`config.mk`:
```
export PLATFORM = ihp-sg13g2
export DESIGN_NAME = square_animator
export DESIGN_NICKNAME = d
export VERILOG_FILES = /design/src/rtl/square_animator_pkg.sv /design/src/rtl/square_axis_mover.sv /design/src/rtl/square_animator.sv
export SDC_FILE = /design/constraint.sdc
export NUM_CORES = 1
export LEC_CHECK = 0
export ABC_AREA = 1
export BUFFER_PORTS_ARGS = -buffer_cell sg13g2_buf_1
export CORE_MARGIN = 35
export CORE_UTILIZATION = 50
export DETAILED_ROUTE_END_ITERATION = 10
export GPL_ROUTABILITY_DRIVEN = 0
export PLACE_DENSITY = 0.81
export RECOVER_POWER = 100
export SLEW_MARGIN = 5
export SYNTH_ARGS = -nofsm -noshare
export SYNTH_HDL_FRONTEND = slang
export SYNTH_SLANG_ARGS = --single-unit
export TNS_END_PERCENT = 5
```
`constraint.sdc`:
```
create_clock -name CLOCK_50 -period 1.3 [get_ports CLOCK_50]
set_clock_uncertainty 0.1 [all_clocks]
set_input_delay 0.065 -clock CLOCK_50 [delete_from_list [all_inputs] [get_ports CLOCK_50]]
set_output_delay 0.065 -clock CLOCK_50 [all_outputs]
set_load 0.01 [all_outputs]
```
`src/rtl/square_animator_pkg.sv`:
```
// Constants shared with the VGA controller and the animator's state type.
package square_animator_pkg;
    localparam int H_ACTIVE = 640;
    localparam int V_ACTIVE = 480;
    localparam int RGB_W    = 8;
    localparam int CNT_W    = 11;

    typedef enum logic {
        ST_STOP = 1'b0,
        ST_RUN  = 1'b1
    } anim_state_e;
endpackage

```
`src/rtl/square_axis_mover.sv`:
```
// One axis of the square's position: a position/direction register that bounces
// between 0 and LIMIT-SQ_SIZE in STEP increments whenever step_i is high.
module square_axis_mover
    import square_animator_pkg::*;
#(
    parameter int LIMIT   = 640,
    parameter int SQ_SIZE = 32,
    parameter int STEP    = 2,
    parameter int POS0    = 100,
    parameter bit DIR0    = 1'b0
) (
    input  logic             clk_i,
    input  logic             rst_n_i,
    input  logic             step_i,
    output logic [CNT_W-1:0] pos_o
);
    localparam int            MAX_INT  = LIMIT - SQ_SIZE;
    localparam logic [CNT_W:0] MAX_EXT  = MAX_INT[CNT_W:0];
    localparam logic [CNT_W:0] STEP_EXT = STEP[CNT_W:0];

    logic [CNT_W-1:0] pos_q, pos_d;
    logic             dir_q, dir_d;   // 0 = increasing, 1 = decreasing

    always_comb begin
        pos_d = pos_q;
        dir_d = dir_q;
        if (step_i) begin
            if (!dir_q) begin
                if (({1'b0, pos_q} + STEP_EXT) >= MAX_EXT) begin
                    pos_d = MAX_EXT[CNT_W-1:0];
                    dir_d = 1'b1;
                end else begin
                    pos_d = pos_q + STEP_EXT[CNT_W-1:0];
                end
            end else begin
                if ({1'b0, pos_q} <= STEP_EXT) begin
                    pos_d = '0;
                    dir_d = 1'b0;
                end else begin
                    pos_d = pos_q - STEP_EXT[CNT_W-1:0];
                end
            end
        end
    end

    always_ff @(posedge clk_i or negedge rst_n_i) begin
        if (!rst_n_i) begin
            pos_q <= POS0[CNT_W-1:0];
            dir_q <= DIR0;
        end else begin
            pos_q <= pos_d;
            dir_q <= dir_d;
        end
    end

    assign pos_o = pos_q;
endmodule

```
`src/rtl/square_animator.sv`:
```
// Pixel source for a single bouncing square: registered RGB per pixel enable,
// position stepped once per frame on the first blanking line while MOVE_N is low.
module square_animator
    import square_animator_pkg::*;
#(
    parameter int          SQ_SIZE = 32,
    parameter int          STEP    = 2,
    parameter int          X0      = 100,
    parameter int          Y0      = 100,
    parameter bit          X_DIR0  = 1'b0,
    parameter bit          Y_DIR0  = 1'b0,
    parameter logic [23:0] BG_RGB  = 24'h000040
) (
    input  logic             CLOCK_50,
    input  logic             RESET_N,
    input  logic             PIX_EN,
    input  logic [CNT_W-1:0] HCNT,
    input  logic [CNT_W-1:0] VCNT,
    input  logic             IAA,
    input  logic             MOVE_N,
    input  logic [2:0]       COLOR_SEL,
    output logic [RGB_W-1:0] PIX_R,
    output logic [RGB_W-1:0] PIX_G,
    output logic [RGB_W-1:0] PIX_B,
    output logic             FRAME_TICK
);
    localparam logic [CNT_W-1:0] V_TICK  = V_ACTIVE[CNT_W-1:0];
    localparam logic [CNT_W:0]   SQ_EXT  = SQ_SIZE[CNT_W:0];

    logic [1:0]       move_sync_q;
    anim_state_e      state_q, state_d;
    logic             tick_now, axis_step, frame_tick_q;
    logic [CNT_W-1:0] x_pos, y_pos;
    logic [CNT_W:0]   x_end, y_end;
    logic             in_sq;
    logic [23:0]      sq_rgb, rgb_q, rgb_d;

    assign tick_now  = PIX_EN && (VCNT == V_TICK) && (HCNT == '0);
    assign axis_step = tick_now && (state_d == ST_RUN);

    // The state decision and the position step share one edge, so motion starts
    // on the very tick that first sees MOVE_N low.
    always_comb begin
        state_d = state_q;
        if (tick_now) begin
            state_d = move_sync_q[1] ? ST_STOP : ST_RUN;
        end
    end

    square_axis_mover #(
        .LIMIT(H_ACTIVE), .SQ_SIZE(SQ_SIZE), .STEP(STEP), .POS0(X0), .DIR0(X_DIR0)
    ) u_x (
        .clk_i(CLOCK_50), .rst_n_i(RESET_N), .step_i(axis_step), .pos_o(x_pos)
    );

    square_axis_mover #(
        .LIMIT(V_ACTIVE), .SQ_SIZE(SQ_SIZE), .STEP(STEP), .POS0(Y0), .DIR0(Y_DIR0)
    ) u_y (
        .clk_i(CLOCK_50), .rst_n_i(RESET_N), .step_i(axis_step), .pos_o(y_pos)
    );

    // End coordinates carry an extra bit so a square at the right edge cannot wrap.
    assign x_end = {1'b0, x_pos} + SQ_EXT;
    assign y_end = {1'b0, y_pos} + SQ_EXT;
    assign in_sq = (HCNT >= x_pos) && ({1'b0, HCNT} < x_end) &&
                   (VCNT >= y_pos) && ({1'b0, VCNT} < y_end);
    assign sq_rgb = (COLOR_SEL == 3'b000) ? 24'hFFFFFF :
                    {{RGB_W{COLOR_SEL[2]}}, {RGB_W{COLOR_SEL[1]}}, {RGB_W{COLOR_SEL[0]}}};

    always_comb begin
        rgb_d = rgb_q;
        if (PIX_EN) begin
            if (!IAA)       rgb_d = '0;
            else if (in_sq) rgb_d = sq_rgb;
            else            rgb_d = BG_RGB;
        end
    end

    always_ff @(posedge CLOCK_50 or negedge RESET_N) begin
        if (!RESET_N) begin
            move_sync_q  <= 2'b11;
            state_q      <= ST_STOP;
            frame_tick_q <= 1'b0;
            rgb_q        <= '0;
        end else begin
            move_sync_q  <= {move_sync_q[0], MOVE_N};
            state_q      <= state_d;
            frame_tick_q <= tick_now;
            rgb_q        <= rgb_d;
        end
    end

    assign PIX_R      = rgb_q[23:16];
    assign PIX_G      = rgb_q[15:8];
    assign PIX_B      = rgb_q[7:0];
    assign FRAME_TICK = frame_tick_q;
endmodule

```
==> results of run 1 <==
worst paths after layout:
kind | depth (start not counted) | to | slack (ns)
min reg2reg | 0 | move_sync_q[1] | 0.12
max | 10 | u_x.pos_o[4] | -0.24
max reg2reg | 10 | u_x.pos_o[4] | -0.24
max in group asynchronous | 2 | u_x.pos_o[7] | 0.68
min in group asynchronous | 1 | move_sync_q[1] | 0.08
min | 4 | rgb_q[15] | 0.03
metal layers:
| metal | up-vias | global-route usage [%] |
|---|---|---|
| Metal2 | 1572 | 17.0 |
| Metal5 | - | 0 |
| Metal4 | 2 | 0.187 |
| Metal1 | 1798 | - |
| Metal3 | 193 | 9.71 |
power by group:
| group | internal, mW | switching, mW |
|---|---|---|
| sequential | 1.13 | 0.00245 |
| clock | 0.286 | 0.243 |
| combinational | 0.0597 | 0.0962 |
| total | 1.47 | 0.341 |
worst reg2reg max path, stage delays in order, from the launching register on:
cell      delay, ns
dfrbpq_2       0.19
nor2_2         0.07
buf_1          0.09
buf_1          0.08
xnor2_1        0.12
a21o_1         0.16
nand3_1        0.16
buf_1          0.12
a21oi_2        0.12
nand3_1        0.11
a22oi_1        0.10
logic make-up after synthesis:
group                     Yosys count  synth area share, %
DFF                                29                 30.0
and+or+nand+nor                   205                 36.3
buffers and inverters              92                 11.9
AOI/OAI and AO/OA                  89                 18.4
xor gates and xnor gates           11                 3.37
sequential cells by signal, summed over array words and instances (netlist names):
name / count
u_x.pos_o: 10
u_y.pos_o: 10
rgb_q: 4
move_sync_q: 2
FRAME_TICK: 1
u_x.dir_q: 1
u_y.dir_q: 1
repair_timing:
item | 4_1_cts | 5_1_grt
gates resized for setup | 20 | 20
pin swaps | 10 | 13
hold buffers | 2 | 0
setup buffers | 12 | 7
hold endpoints to repair | 2 | 0
setup endpoints to repair | 25 | 26
metrics by stage:
stage,total power [mW],cell area [sq um],utilization (%),cells
after floorplan,1.20,4740,-,426
after global placement,1.28,5950,64.9,588
after detailed placement,1.29,5950,64.9,588
after CTS,1.81,6310,68.8,616
after global routing,1.88,6410,70.0,623
final,1.82,6410,70.0,623
Yosys cell counts, drive strengths merged:
cell type / n
a22oi: 16
dfrbpq: 29
buf: 23
and4: 1
a221oi: 2
o21ai: 34
xnor2: 10
nor3: 8
nor2: 62
or4: 1
nor2b: 2
nand2: 90
a21o: 4
nand2b: 6
xor2: 1
inv: 69
nand4: 8
a21oi: 33
nor4: 10
nand3: 17
cell type report:
type	instances	area, sq um
timing repair buffer	205	1560
clock inverter	3	16.3
multi-input combinational	305	2840
clock buffer	12	152
sequential	29	1430
inverter	69	408
fill	493	2750
layout by cell type, fill, tap and decap left out, types with 4 or more instances in the layout:
master,instances
nand3_1,17
nor3_1,8
xnor2_1,10
nor2_1,43
nand2b_1,6
nor4_1,9
buf_1,189
a21oi_1,28
buf_4,11
nand2_2,24
a21o_1,4
nor2_2,19
dfrbpq_2,5
buf_2,14
nand4_1,8
dfrbpq_1,24
a22oi_1,16
inv_1,60
o21ai_1,34
nand2_1,66
inv_2,9
a21oi_2,5
==> results.py, run 1 <==
metrics = {
    "placed_design": {
        "place_ws_ns": -0.201,
        "port_buffers": 54,
        "dp_hpwl_um": 11000,
    },
    "sta": {
        "min_period_ns": 1.54,
        "finalCritPeriodShare_pct": 119,
        "tightestPinTransition_ns": 0.268,
        "max_slew_margin_pct": 89.3,
        "setup_viol": 24,
        "drv_fanout": 0,
        "hold_viol": 0,
        "hold_slack_ns": 0.0347,
        "slew_violations": 0,
        "finalSetupTns_ns": -3.26,
        "timing.fmax_mhz": 649,
        "setup_ws_ns": -0.241,
        "grt_setup_unrepaired": "yes",
    },
    "die": {
        "die_w_um": 167,
        "coreArea_sq_mm": 0.00916,
        "dieHeight_um": 167,
        "start_util_pct": 51.7,
        "dieArea_sq_mm": 0.0280,
        "pin_count": 55,
        "num_tap_cells": 0,
        "rows": 25,
    },
    "drt": {
        "num_vias": 3565,
        "wire_per_inst_um": 22.2,
        "ant_nets": 0,
        "drt-pass1-iter-count": 5,
        "drtIter0Drc": 282,
        "routed_wirelength_um": 13800,
        "top_layer": "Metal5",
        "via_per_inst": 5.72,
        "drc": 0,
        "metal2Wirelength_um": 6900,
        "wl_metal4_um": 1110,
        "wl_metal3_um": 5830,
    },
    "worst_setup_path": {
        "path_cells": "nor2_2, buf_1, buf_1, xnor2_1, a21o_1, nand3_1, buf_1, a21oi_2, nand3_1, a22oi_1",
        "start_kind": "flip-flop",
        "path_class": "flip-flop to flip-flop",
        "cp_slowest_cell": "dfrbpq_2",
        "worstPathArrival_ns": 1.53,
        "cp_top_family": "compound AO/OA/AOI/OAI gates",
        "max_stage_delay_ns": 0.19,
        "end_kind": "flip-flop",
        "r2r-start": "u_x.pos_o[6]",
        "cp_max_fo": 4,
        "critPathRequiredTime_ns": 1.29,
        "cp-startpoint": "u_x.pos_o[6]",
        "cpMostUsedCell": "buf_1",
        "cp_num_buf_inv": 3,
    },
    "synth": {
        "synth_top_area_cell": "dfrbpq_1",
        "synth.area.top_cells": "dfrbpq_1 30%, nand2_1 12%, nor2_1 7.7%",
        "syn_inst": 426,
        "syn_area_per_cell_sq_um": 11.1,
        "synth_nets": 456,
        "yosysUniqueCellTypes": 27,
        "syn_area_sq_mm": 0.00474,
        "yosysSeqAreaShare_pct": 30.0,
        "yosysWarningCount": 1,
        "synth_seq_cells": 29,
        "yosysTopAreaCellShare_pct": 30.0,
    },
    "cts": {
        "clkTransAtPathRegs_ns": 0.04,
        "htreeDepth": 3,
        "cts_tree": "built",
        "cts_buffers": 9,
        "clockBufferDepth": 2,
        "cts_sinks": 29,
        "clk_latency_ns": 0.22,
        "root_buffer": "buf_4",
    },
    "power": {
        "power_density_mw_per_mm2": 283,
        "ir_drop_uv": 4340,
        "leakagePower_nw": 200,
    },
    "finish": {
        "syn2layout_area_growth_pct": 35.2,
        "n_antenna_cell": 0,
        "nNetsFinal": 649,
        "drive_gt1_share_pct": 14.8,
    },
    "run_status": {
        "violations": "negative setup slack",
        "status": "finished with violations",
    },
    "min_path": {
        "worstHoldPathType": "primary input to flip-flop",
        "min_from": "COLOR_SEL[2]",
    },
    "global_routing": {
        "grt_pass1_wl_um": 21300,
        "grt.overflow.total": 0,
        "grt_pass1_vias": 3304,
        "grt_usage_pct": 6.53,
        "antenna_found_initial": 0,
        "grt_max_degree": 9,
    },
    "run": {
        "max_cap_violations": 0,
    },
}
(Power assumes the default switching activity.)
==> run 2: changes to the inputs <==
Settings changed: PLACE_DENSITY 0.81 to unset, PLACE_DENSITY_LB_ADDON set to 0.2.
==> run 2 against run 1 <==
- the flow still finishes with violations (negative setup slack)
- via count shrank 4.0%
- register-to-register slack improved by 0.09 ns
- clock-buffer cell count is the same
- first-iteration DRC count down 29%
- setup slack gained 0.087 ns
- total power decreased by 1.0%
- cell area is 1.2% lower
- highest routed layer is now Metal4
==> results.py, run 2 (same netlist as run 1, synthesis figures left out) <==
metrics = {
    "run_status": {
        "status": "finished with violations",
        "violations": "negative setup slack",
    },
    "cts": {
        "clockBufferDepth": 2,
        "htreeDepth": 3,
        "cts_buffers": 9,
        "cts_sinks": 29,
        "root_buffer": "buf_4",
        "clk_latency_ns": 0.22,
        "cts_tree": "built",
        "clkTransAtPathRegs_ns": 0.04,
    },
    "sta": {
        "setup_viol": 20,
        "hold_slack_ns": 0.0227,
        "setup_ws_ns": -0.154,
        "min_period_ns": 1.45,
        "max_slew_margin_pct": 90.6,
        "timing.fmax_mhz": 688,
        "drv_fanout": 0,
        "tightestPinTransition_ns": 0.237,
        "hold_viol": 0,
        "finalCritPeriodShare_pct": 112,
        "slew_violations": 0,
        "grt_setup_unrepaired": "yes",
    },
    "worst_setup_path": {
        "crit_end": "u_x.pos_o[6]",
        "crit_cells": 12,
        "critPathRequiredTime_ns": 1.29,
        "worstPathArrival_ns": 1.45,
        "r2r_slack_ns": -0.15,
        "r2r-start": "u_x.pos_o[5]",
        "cpMostUsedCell": "nor2_2",
        "max_stage_delay_ns": 0.19,
        "cp-startpoint": "u_x.pos_o[5]",
        "cp_slowest_cell": "dfrbpq_2",
        "path_cells": "nor2_2, nand3_1, buf_1, nand2b_1, nand2_1, o21ai_1, nand3_1, nand2_2, nor2_2, nor2_2, nand2_1, o21ai_1",
        "cp_max_fo": 4,
        "start_kind": "flip-flop",
        "crit-reg2reg-capture": "u_x.pos_o[6]",
        "end_kind": "flip-flop",
        "cp_num_buf_inv": 1,
        "path_class": "flip-flop to flip-flop",
        "r2r_cells": 12,
        "cp_top_family": "simple AND/OR/NAND/NOR gates",
    },
    "finish": {
        "n_antenna_cell": 0,
        "regArea_sq_mm": 0.00144,
        "multi_input_area_sq_mm": 0.00287,
        "final_area_sq_mm": 0.00634,
        "utilization_pct": 69.1,
        "layout_common_cells": "175 x buf_1, 70 x nand2_1, 62 x inv_1",
        "final_common_cell": "buf_1",
        "nNetsFinal": 638,
        "n_fill_cell": 509,
        "drive_gt1_share_pct": 16.0,
        "syn2layout_area_growth_pct": 33.6,
    },
    "power": {
        "leakagePower_nw": 203,
        "p_total_mw": 1.80,
        "intPower_mw": 1.47,
        "p_sw_mw": 0.324,
        "clock_power_share_pct": 28.7,
        "pwr-share-seq_pct": 63.0,
        "switching_share_pct": 18.0,
        "p_comb_share_pct": 8.4,
        "ir_drop_uv": 4920,
        "power_density_mw_per_mm2": 284,
    },
    "drt": {
        "num_vias": 3422,
        "drt-pass1-iter-count": 4,
        "drc": 0,
        "drtIter0Drc": 201,
        "routed_wirelength_um": 13300,
        "via_per_inst": 5.59,
        "wire_per_inst_um": 21.7,
        "ant_nets": 0,
    },
    "die": {
        "rows": 25,
        "num_tap_cells": 0,
        "dieArea_sq_mm": 0.0280,
        "die_w_um": 167,
        "dieHeight_um": 167,
        "coreArea_sq_mm": 0.00916,
        "start_util_pct": 51.7,
        "pin_count": 55,
    },
    "run": {
        "max_cap_violations": 0,
    },
    "global_routing": {
        "antenna_found_initial": 0,
        "grt_pass1_wl_um": 20300,
        "grt_pass1_vias": 3276,
        "grt_max_degree": 9,
        "grt_usage_pct": 6.17,
        "grt.overflow.total": 0,
    },
    "placed_design": {
        "place_ws_ns": -0.124,
        "dp_hpwl_um": 11200,
        "placed_cell_area_sq_mm": 0.00595,
        "port_buffers": 54,
    },
    "min_path": {
        "worstHoldPathType": "primary input to flip-flop",
    },
}
-- run 2: cell count changes in the layout (fill, tap and decap cells not counted), moves of 2 or more --
cell and delta:
buf_2 +6, inv_2 -2, dfrbpq_1 -3, nand2_2 -4, inv_1 +2, nor3_1 -4
dfrbpq_2 +3, buf_1 -14, nand2_1 +4, nor3_2 +4
-- run 2: metrics by stage --
step	std cells	TNS (ns)
after floorplan	426	-0.189
after CTS	607	-1.33
after global placement	587	-1.06
after detailed placement	587	-2.07
after global routing	612	-4.36
final	612	-2.10
-- run 2: worst min-delay path by stage --
| stage | start | endpoint | slack, ns | cells after the start |
|---|---|---|---|---|
| floorplan | MOVE_N | move_sync_q[0] | 0.02 | 1 |
| global placement | MOVE_N | move_sync_q[0] | 0.07 | 2 |
| detailed placement | MOVE_N | move_sync_q[0] | 0.07 | 2 |
| CTS | IAA | rgb_q[6] | 0.009 | 5 |
| global route | IAA | rgb_q[6] | 0.02 | 5 |
| finish | IAA | rgb_q[6] | 0.02 | 5 |
-- run 2: final cells by class --
| type | instances | share of cell area, % |
|---|---|---|
| Sequential cell | 29 | 22.7 |
| Timing Repair Buffer | 194 | 23.1 |
| Clock inverter | 3 | 0.258 |
| Clock buffer | 12 | 2.41 |
| Multi-Input combinational cell | 305 | 45.2 |
| Inverter | 69 | 6.39 |
-- run 2: tightest hold or removal path, delay by kind of cell --
| kind | cells | cell delay, ns |
|---|---|---|
| buf+inv | 2 | 0.11 |
| simple gates | 3 | 0.12 |
-- run 2: routing by layer --
| metal | GRT usage (%) | wire [um] |
|---|---|---|
| Metal5 | 0 | 0 |
| Metal4 | 0 | 738 |
| Metal3 | 10.3 | 5940 |
| Metal2 | 14.9 | 6620 |
-- run 2: power groups by stage --
| stage | clock network [mW] | registers, mW | logic (mW) |
|---|---|---|---|
| after floorplan | 0 | 1.14 | 0.0572 |
| after global placement | 0 | 1.14 | 0.142 |
| after detailed placement | 0 | 1.14 | 0.146 |
| after CTS | 0.530 | 1.13 | 0.150 |
| after global routing | 0.572 | 1.13 | 0.166 |
| final | 0.515 | 1.13 | 0.150 |
-- run 2: timing repair --
item,4_1_cts,5_1_grt
setup buffers,4,5
hold endpoints to repair,1,0
setup endpoints to repair,24,26
pin swaps,7,11
hold buffers,1,0
resized for setup,20,20
==> run 3: changes to the inputs <==
Settings changed: ABC_AREA 1 to unset.
==> run 3 against run 2 <==
- the flow still finishes with violations (negative setup slack)
- utilization fell by 0.72 points
- setup slack worse by 0.067 ns
- cell area grew 11%
- synthesized area rose by 15%
- sequential power rose by 4%
- via count increased by 14%
- register-to-register slack got worse by 0.07 ns
- non-clock buffer count is 38 higher
- hold slack improved by 0.038 ns
- wire length is 11% higher
- die area is 8.8% higher
- sequential share of layout area fell by 2.2 points
- critical path type unchanged
- critical endpoint is now u_x.pos_o[4]
- largest power group unchanged
==> results.py, run 3 <==
metrics = {
    "drt": {
        "ant_nets": 0,
        "wire_per_inst_um": 23.2,
        "drtIter0Drc": 274,
        "via_per_inst": 6.10,
        "num_vias": 3889,
        "drc": 0,
        "drt-pass1-iter-count": 5,
        "routed_wirelength_um": 14800,
    },
    "synth": {
        "syn_area_sq_mm": 0.00547,
        "synth_flop_cell": "dfrbpq_1",
        "syn_inst": 450,
        "synth_seq_cells": 29,
        "yosysTopAreaCellShare_pct": 26.0,
        "yosys-top-cells-count": "56 x o21ai_1, 41 x nor2_1, 34 x nand2_1",
        "yosysWarningCount": 1,
        "yosys.cell_count.top_type": "o21ai_1",
        "yosysSeqAreaShare_pct": 26.0,
        "yosysUniqueCellTypes": 35,
        "syn_area_per_cell_sq_um": 12.1,
        "synth.area.top_cells": "dfrbpq_1 26%, o21ai_1 9.3%, nor2_1 5.4%",
        "synth_nets": 480,
        "synth_top_area_cell": "dfrbpq_1",
    },
    "global_routing": {
        "busiest_layer": "Metal2",
        "antenna_found_initial": 0,
        "metal4_usage_pct": 0.284,
        "grtUsagemetal2_pct": 14.5,
        "grt_pass1_wl_um": 22800,
        "grt_max_degree": 9,
        "grt_pass1_vias": 3684,
        "grt_use_metal3_pct": 10.9,
        "grt_usage_pct": 6.33,
        "grt.overflow.total": 0,
    },
    "worst_setup_path": {
        "r2r-start": "u_x.pos_o[2]",
        "cp_max_fo": 6,
        "max_stage_delay_ns": 0.19,
        "end_kind": "flip-flop",
        "critPathRequiredTime_ns": 1.30,
        "cp_num_buf_inv": 2,
        "cp_top_family": "compound AO/OA/AOI/OAI gates",
        "worstPathArrival_ns": 1.52,
        "r2r_slack_ns": -0.22,
        "path_class": "flip-flop to flip-flop",
        "cp_slowest_cell": "dfrbpq_2",
        "start_kind": "flip-flop",
        "cp-startpoint": "u_x.pos_o[2]",
        "path_cells": "nand3b_1, buf_2, o21ai_1, a21o_1, a221oi_1, buf_2, and2_2, a221oi_1, a22oi_1",
    },
    "die": {
        "dieArea_sq_mm": 0.0305,
        "coreArea_sq_mm": 0.0102,
        "pin_count": 55,
        "rows": 26,
        "die_w_um": 175,
        "num_tap_cells": 0,
        "dieHeight_um": 175,
        "start_util_pct": 53.4,
    },
    "finish": {
        "syn2layout_area_growth_pct": 28.1,
        "n_antenna_cell": 0,
        "nNetsFinal": 667,
        "final_area_sq_mm": 0.00701,
        "final_common_cell": "buf_1",
        "drive_gt1_share_pct": 12.7,
        "layout_common_cells": "195 x buf_1, 56 x o21ai_1, 39 x nor2_1",
    },
    "power": {
        "ir_drop_uv": 4960,
        "power_density_mw_per_mm2": 263,
        "leakagePower_nw": 237,
    },
    "placed_design": {
        "port_buffers": 54,
        "place_ws_ns": -0.450,
        "placed_cell_area_sq_mm": 0.00661,
        "dp_hpwl_um": 12100,
    },
    "sta": {
        "setup_ws_ns": -0.221,
        "max_slew_margin_pct": 89.7,
        "drv_fanout": 0,
        "grt_setup_unrepaired": "yes",
        "setup_viol": 19,
        "finalCritPeriodShare_pct": 117,
        "hold_viol": 0,
        "slew_violations": 0,
        "min_period_ns": 1.52,
        "tightestPinTransition_ns": 0.259,
        "timing.fmax_mhz": 657,
    },
    "cts": {
        "root_buffer": "buf_4",
        "clockBufferDepth": 2,
        "clkTransAtPathRegs_ns": 0.04,
        "htreeDepth": 3,
        "clk_latency_ns": 0.22,
        "cts_buffers": 9,
        "cts_sinks": 29,
        "cts_tree": "built",
    },
    "min_path": {
        "worstHoldPathType": "primary input to flip-flop",
        "min_from": "COLOR_SEL[2]",
    },
    "run_status": {
        "status": "finished with violations",
        "violations": "negative setup slack",
    },
    "run": {
        "max_cap_violations": 0,
    },
}
[run 3: worst paths after layout]
| kind | to | cells after the start |
|---|---|---|
| worst max register to register | u_x.pos_o[4] | 9 |
| max in group asynchronous | rgb_q[6] | 2 |
| worst max-delay path | u_x.pos_o[4] | 9 |
| worst min-delay path | rgb_q[22] | 5 |
| min in group asynchronous | u_y.pos_o[1] | 1 |
| worst min register to register | move_sync_q[1] | 0 |
[run 3: final cells by class]
cell class	count	area, sq um
Sequential cell	29	1440
Clock inverter	3	16.3
Fill cell	546	3230
Clock buffer	9	131
Multi-Input combinational cell	339	3460
Timing Repair Buffer	232	1820
Inverter	26	143
[run 3: routing by layer]
metal	wire [um]	vias up
Metal4	833	2
Metal1	-	1954
Metal2	6870	1773
Metal5	4	-
Metal3	7080	160
[run 3: power by group]
group          internal, mW  total (mW)  switching (mW)
logic                0.0761       0.174          0.0983
registers              1.17        1.18         0.00188
clock network         0.260       0.494           0.234
total                  1.51        1.84           0.334
[run 3: repair_timing]
item | 4_1_cts | 5_1_grt
endpoints found under the setup margin | 24 | 26
pin swaps | 18 | 16
endpoints found under the hold margin | 2 | 0
hold buffers | 2 | 0
cloned | 0 | 0
setup buffers | 3 | 3
gates resized for setup | 24 | 14
[run 3: tightest hold or removal path, cell delays in order]
cell      delay [ns]
buf_1           0.07
nor2_1          0.07
nor2_1          0.04
nand3b_1        0.05
o21ai_1         0.05
[run 3: stage by stage]
stage / TNS [ns] / cells / utilization, % / hold WS (ns) / power, mW
2_1_floorplan: -1.75 / 450 / - / 0.0158 / 1.26
3_3_place_gp: -7.50 / 618 / 64.5 / 0.0721 / 1.35
3_5_place_dp: -8.50 / 618 / 64.5 / 0.0748 / 1.35
4_1_cts: -1.92 / 635 / 67.8 / 0.0467 / 1.85
5_1_grt: -4.49 / 638 / 68.4 / 0.0723 / 1.91
6_report: -2.28 / 638 / 68.4 / 0.0609 / 1.84
[run 3: logic make-up (layout without fill, tap and decap cells)]
group                     after synthesis  count (layout)  synth area share (%)
xor gates and xnor gates                5               5                  1.33
buffers and inverters                  82             270                  12.8
muxes                                   5               5                  2.02
and+or+nand+nor                       203             203                  34.1
AOI/OAI and AO/OA                     126             126                  23.8
DFF                                    29              29                  26.0
